$ cat src/rtl/load_store_unit.sv
// load_store_unit: byte/half/word load-store front end for a negedge-clocked word RAM.
// Ports:
//   clk, reset_n (synchronous, active-low)
//   req_*  : request handshake (valid/ready), store flag, size, unsigned, address, store data
//   rsp_*  : one-cycle completion pulse with fault flag and extended load data
//   ram_*  : registered word address, byte-lane write mask, lane-shifted store data, read word
// Build option: define MISALIGNED_EN to allow any offset (word-crossing accesses take two beats);
// otherwise naturally misaligned requests fault without touching the RAM.
module load_store_unit #(
  parameter int RAM_WORDS = 2048
) (
  input  logic        clk,
  input  logic        reset_n,
  input  logic        req_valid_in,
  output logic        req_ready_out,
  input  logic        req_write_in,
  input  logic [1:0]  req_size_in,
  input  logic        req_unsigned_in,
  input  logic [31:0] req_address_in,
  input  logic [31:0] req_write_value_in,
  output logic        rsp_valid_out,
  output logic        rsp_fault_out,
  output logic [31:0] rsp_read_value_out,
  output logic [31:0] ram_address_out,
  output logic [3:0]  ram_write_mask_out,
  output logic [31:0] ram_write_value_out,
  input  logic [31:0] ram_read_value_in
);
  typedef enum logic [1:0] {IDLE, BEAT0, BEAT1, RESP} state_t;
  localparam logic [31:0] WORDS = RAM_WORDS;
  state_t state, nxt;
  logic write_q, uns_q, split_q;
  logic [1:0] size_q, off_q, off;
  logic [31:0] wdata_q, beat0_q, aligned, ext;
  logic [3:0] mask_q;
  logic [2:0] n;
  logic [7:0] lanes;
  logic [29:0] next_word;
  logic [5:0] hi_shift;
  logic [63:0] joined;
  logic accept, split, misaligned, oob0, oob1, fault, last_beat;
  // Byte-lane pattern of an access spread over two words: low nibble is beat 0, high nibble beat 1.
  function automatic logic [7:0] lane_span(input logic [1:0] size, input logic [1:0] o);
    return {4'b0000, size == 2'd0 ? 4'b0001 : size == 2'd1 ? 4'b0011 : 4'b1111} << o;
  endfunction
  assign off = req_address_in[1:0];
  assign n = req_size_in == 2'd0 ? 3'd1 : req_size_in == 2'd1 ? 3'd2 : 3'd4;
  assign split = {1'b0, off} + n > 3'd4;
  assign misaligned = req_size_in == 2'd1 ? off[0] : req_size_in == 2'd2 ? off != 2'd0 : 1'b0;
  assign next_word = req_address_in[31:2] + 30'd1;
  assign oob0 = {2'b00, req_address_in[31:2]} >= WORDS;
  assign oob1 = {2'b00, next_word} >= WORDS;
`ifdef MISALIGNED_EN
  assign fault = req_size_in == 2'd3 || oob0 || (split && oob1);
`else
  assign fault = req_size_in == 2'd3 || oob0 || misaligned;
`endif
  assign req_ready_out = reset_n && (state == IDLE || state == RESP);
  assign accept = req_valid_in && req_ready_out;
  // In BEAT0 the lanes describe the captured request (for the beat-1 half); otherwise the incoming one.
  assign lanes = state == BEAT0 ? lane_span(size_q, off_q) : lane_span(req_size_in, off);
  assign hi_shift = {3'd4 - {1'b0, off_q}, 3'b000};
  assign last_beat = (state == BEAT0 && !split_q) || state == BEAT1;
  // Beat 0 comes straight from the RAM on an in-word access, from the holding register after a split.
  assign joined = {ram_read_value_in, state == BEAT1 ? beat0_q : ram_read_value_in};
  assign aligned = 32'(joined >> {off_q, 3'b000});
  assign ext = size_q == 2'd0 ? {{24{~uns_q & aligned[7]}}, aligned[7:0]} :
               size_q == 2'd1 ? {{16{~uns_q & aligned[15]}}, aligned[15:0]} : aligned;
  assign ram_write_mask_out = reset_n ? mask_q : 4'b0000;
  always_comb begin
    nxt = state == BEAT0 ? (split_q ? BEAT1 : RESP) :
          state == BEAT1 ? RESP :
          accept ? (fault ? RESP : BEAT0) : IDLE;
  end
  always_ff @(posedge clk) begin
    if (!reset_n) begin
      state <= IDLE;
      write_q <= 1'b0;
      uns_q <= 1'b0;
      split_q <= 1'b0;
      size_q <= 2'd0;
      off_q <= 2'd0;
      wdata_q <= 32'd0;
      beat0_q <= 32'd0;
      mask_q <= 4'b0000;
      ram_address_out <= 32'd0;
      ram_write_value_out <= 32'd0;
      rsp_valid_out <= 1'b0;
      rsp_fault_out <= 1'b0;
      rsp_read_value_out <= 32'd0;
    end else begin
      state <= nxt;
      mask_q <= 4'b0000;
      if (accept) begin
        write_q <= req_write_in;
        uns_q <= req_unsigned_in;
        split_q <= split;
        size_q <= req_size_in;
        off_q <= off;
        wdata_q <= req_write_value_in;
      end
      if (state == BEAT0)
        beat0_q <= ram_read_value_in;
      if (accept && !fault) begin
        ram_address_out <= {req_address_in[31:2], 2'b00};
        mask_q <= req_write_in ? lanes[3:0] : 4'b0000;
        ram_write_value_out <= req_write_value_in << {off, 3'b000};
      end else if (state == BEAT0 && split_q) begin
        ram_address_out <= ram_address_out + 32'd4;
        mask_q <= write_q ? lanes[7:4] : 4'b0000;
        ram_write_value_out <= wdata_q >> hi_shift;
      end
      rsp_valid_out <= nxt == RESP;
      rsp_fault_out <= accept && fault;
      rsp_read_value_out <= last_beat && !write_q ? ext : 32'd0;
    end
  end
endmodule

$ cat config.mk
export PLATFORM = ihp-sg13g2
export DESIGN_NAME = load_store_unit
export DESIGN_NICKNAME = d
export VERILOG_FILES = /design/src/rtl/load_store_unit.sv
export SDC_FILE = /design/constraint.sdc
export NUM_CORES = 1
export LEC_CHECK = 0
export BUFFER_PORTS_ARGS = -buffer_cell sg13g2_buf_2
export CORE_MARGIN = 24
export CORE_UTILIZATION = 40
export CTS_BUF_LIST = sg13g2_buf_16
export CTS_CLUSTER_SIZE = 6
export DETAILED_ROUTE_END_ITERATION = 6
export GPL_ROUTABILITY_DRIVEN = 0
export PLACE_DENSITY_LB_ADDON = 0.12
export SLEW_MARGIN = 30
export SYNTH_ARGS = -nofsm -noshare
export SYNTH_HDL_FRONTEND = slang
export SYNTH_SLANG_ARGS = --single-unit
$ cat constraint.sdc
create_clock -name clk -period 2.1 [get_ports clk]
set_input_delay 0.105 -clock clk [delete_from_list [all_inputs] [get_ports clk]]
set_output_delay 0.105 -clock clk [all_outputs]
set_load 0.005 [all_outputs]
==> impl_metrics.ini <==
[clock_network]
clock_latency_ns = 0.29
cts_sinks = 165
cts_tree = built
root_buffer = buf_16
cts_setup_buffers = 0
cts_buffers = 49
cts.htree.levels = 5
clk_pin_slew_ns = 0.02
clock_path_buffers = 3

[layout]
final_cell_mix = nand2_1 (207), buf_2 (206), dfrbpq_1 (165), tiehi (165), buf_1 (122)
diodes = 0
num-fill-cells = 2377
final_area_um2 = 23410
area_growth_syn_to_layout_pct = 34.11
layout_commonest_cell = nand2_1
final_util_pct = 54.92
ff_latch_area_um2 = 8083
drive_gt1_share_pct = 17.47
multi_input_area_um2 = 8401
nets = 1628
instances_no_fill = 1528

[route]
wl_metal3_mm = 22.91
wl_per_cell_um = 28.87
wl_metal4_um = 809
drt-total-wl_mm = 44.12
vias_per_cell = 5.584
dr.pass1.iters = 4
drtAntennaViolNets = 0
drtIter0Drc = 428
drcViolationCount = 0
wl_metal2_mm = 20.36
vias = 8532

[timing]
final_max_slew_viol_count = 0
worst_pin_slew_ns = 0.5306
finalCritPeriodShare_pct = 87.37
fin_skew_ns = 0.005767
min_period_ns = 1.835
tns_ns = 0
relSlewSlack_pct = 78.84
fmax_mhz = 545.0
finalHoldViolations = 0
hold_slack_ns = 0.02744
rsz0062_at_grt = no
drv_fanout = 1
setup_violations = 0

[synthesis]
synth_flop_cell = dfrbpq_1
yosysUniqueCellTypes = 35
ys_seq_elements = 165
ys_seq_area_share_pct = 46.32
synthesis.area_um2 = 17450
synth_area_per_cell_um2 = 16.86
synth_top_area_share_pct = 46.32
syn_inst = 1035
synth_area_leaders = dfrbpq_1 (46%), mux2_1 (9.8%), nand2_1 (8.6%), mux4_1 (5.2%), a21oi_1 (4.4%)
yosysTopAreaCell = dfrbpq_1
ys_warn_count = 1

[grt]
grt_max_degree = 17
antenna_found_initial = 0
grt_overflow = 0
grt_pass1_wl_mm = 66.32
grt_pass1_vias = 9295
grt_usage_pct = 8.875

[setup_path]
critPathCaptureType = flip-flop
worstPathArrival_ns = 1.99
cpLargestDelayFamily = buffers and inverters
cp_max_fo = 8
critPathSlowestCell = buf_1
critPathLaunchType = flip-flop
crit_path_max_incr_delay_ns = 0.27
crit_required_ns = 2.25
crit_path_cell_trace = nand2b_1 > buf_1 > buf_1 > buf_1 > mux2_1 > mux4_1 > nand2_1 > nand3_1
critPathKind = reg -> reg
cp_common_cell = buf_1
cp_num_buf_inv = 3

[worst_hold_path]
hold_class = in -> reg

[place]
place_area_um2 = 20520
io_buffers = 203
dp_hpwl_mm = 35.85
place_inst = 1435

[floorplan]
rows = 54
core_um2 = 42620
die_area_um2 = 65990
io-pin-count = 206
n_tap_cell = 0
die_h_um = 256.9
die_w_um = 256.9
start_util_pct = 40.95

[power]
power_leakage_nw = 1351
ir_drop_uv = 7853
powerDensity_nw_per_um2 = 451.4

[outcome]
violations = fanout limit
status = complete, but fails checks

[job]
cap_violations = 0
## registers in the layout, summed over array words and instances (netlist names), 4 cells and up
name and cells:
beat0_q 32, mask_q 4, ram_address_out 30, ram_write_value_out 32
rsp_read_value_out 32, wdata_q 24
## final cells by class
| type | instances | share of cell area (%) |
|---|---|---|
| multi-input cells | 764 | 35.89 |
| flip-flops and latches | 165 | 34.53 |
| repair buffers | 368 | 14.55 |
| clock buffers | 49 | 9.496 |
| tie cells | 167 | 5.178 |
| inverters | 10 | 0.2326 |
| clock inverters | 5 | 0.1163 |
## cells by family after synthesis
logic type / count (synthesis) / synth area share (%)
flops: 165 / 46.32
other cells: 2 / 0.08317
xor+xnor: 28 / 2.329
buf+inv: 104 / 5.469
compound gates: 155 / 8.353
simple gates: 463 / 22.44
mux: 118 / 15.01
## cells in the mapped netlist (3+ instances only)
cell type,number
nor2_2,4
buf_2,25
buf_8,7
nor2_1,43
nand4_1,30
o21ai_1,43
buf_1,54
xor2_1,24
nor3_2,4
nor2b_1,15
or3_1,3
xnor2_1,4
nor3_1,18
and2_1,13
nand3_1,74
a21oi_1,85
nor4_1,5
mux4_1,24
buf_4,8
or2_1,22
inv_1,10
nand2b_1,15
dfrbpq_1,165
nand2_1,207
a22oi_1,26
mux2_1,94
## worst min-delay path: stages
cell and delay [ns]:
buf_2 0.08, nand2_1 0.04, a21oi_1 0.05
## report_power, final
group	switching [mW]	internal [mW]
clock network	1.28	3.38
logic	0.611	0.610
registers	0.101	4.58
total	1.99	8.57
## metrics by stage
step | power, mW | worst slack [ns]
after floorplan | 5.503 | 0.8035
after global placement | 5.877 | 0.3264
after global routing | 10.90 | 0.1145
after detailed placement | 5.884 | 0.2646
after CTS | 10.61 | 0.2559
final | 10.57 | 0.2651
## worst paths after layout
path                   startpoint                      to  slack, ns  cells past startpoint
min reg2reg           wdata_q[14]             wdata_q[14]       0.29                      2
min          ram_read_value_in[9]              beat0_q[9]       0.03                      3
max reg2reg              state[0]  rsp_read_value_out[29]       0.27                      8
max                      state[0]  rsp_read_value_out[29]       0.27                      8
## routing by layer
layer / vias to the layer above / GRT usage (%) / part of all wire, %
Metal1: 4573 / - / -
Metal2: 3867 / 19.05 / 46
Metal3: 89 / 16.59 / 52
Metal4: 3 / 0 / 1.8
Metal5: - / 0 / 0.086
## what timing repair did
| action | in CTS | in global routing |
|---|---|---|
| hold buffers | 39 | 0 |
| resized for setup | 0 | 0 |
| hold endpoints to repair | 39 | 0 |
| endpoints found under the setup margin | 0 | 0 |
Power figures use the tool's default switching activity.
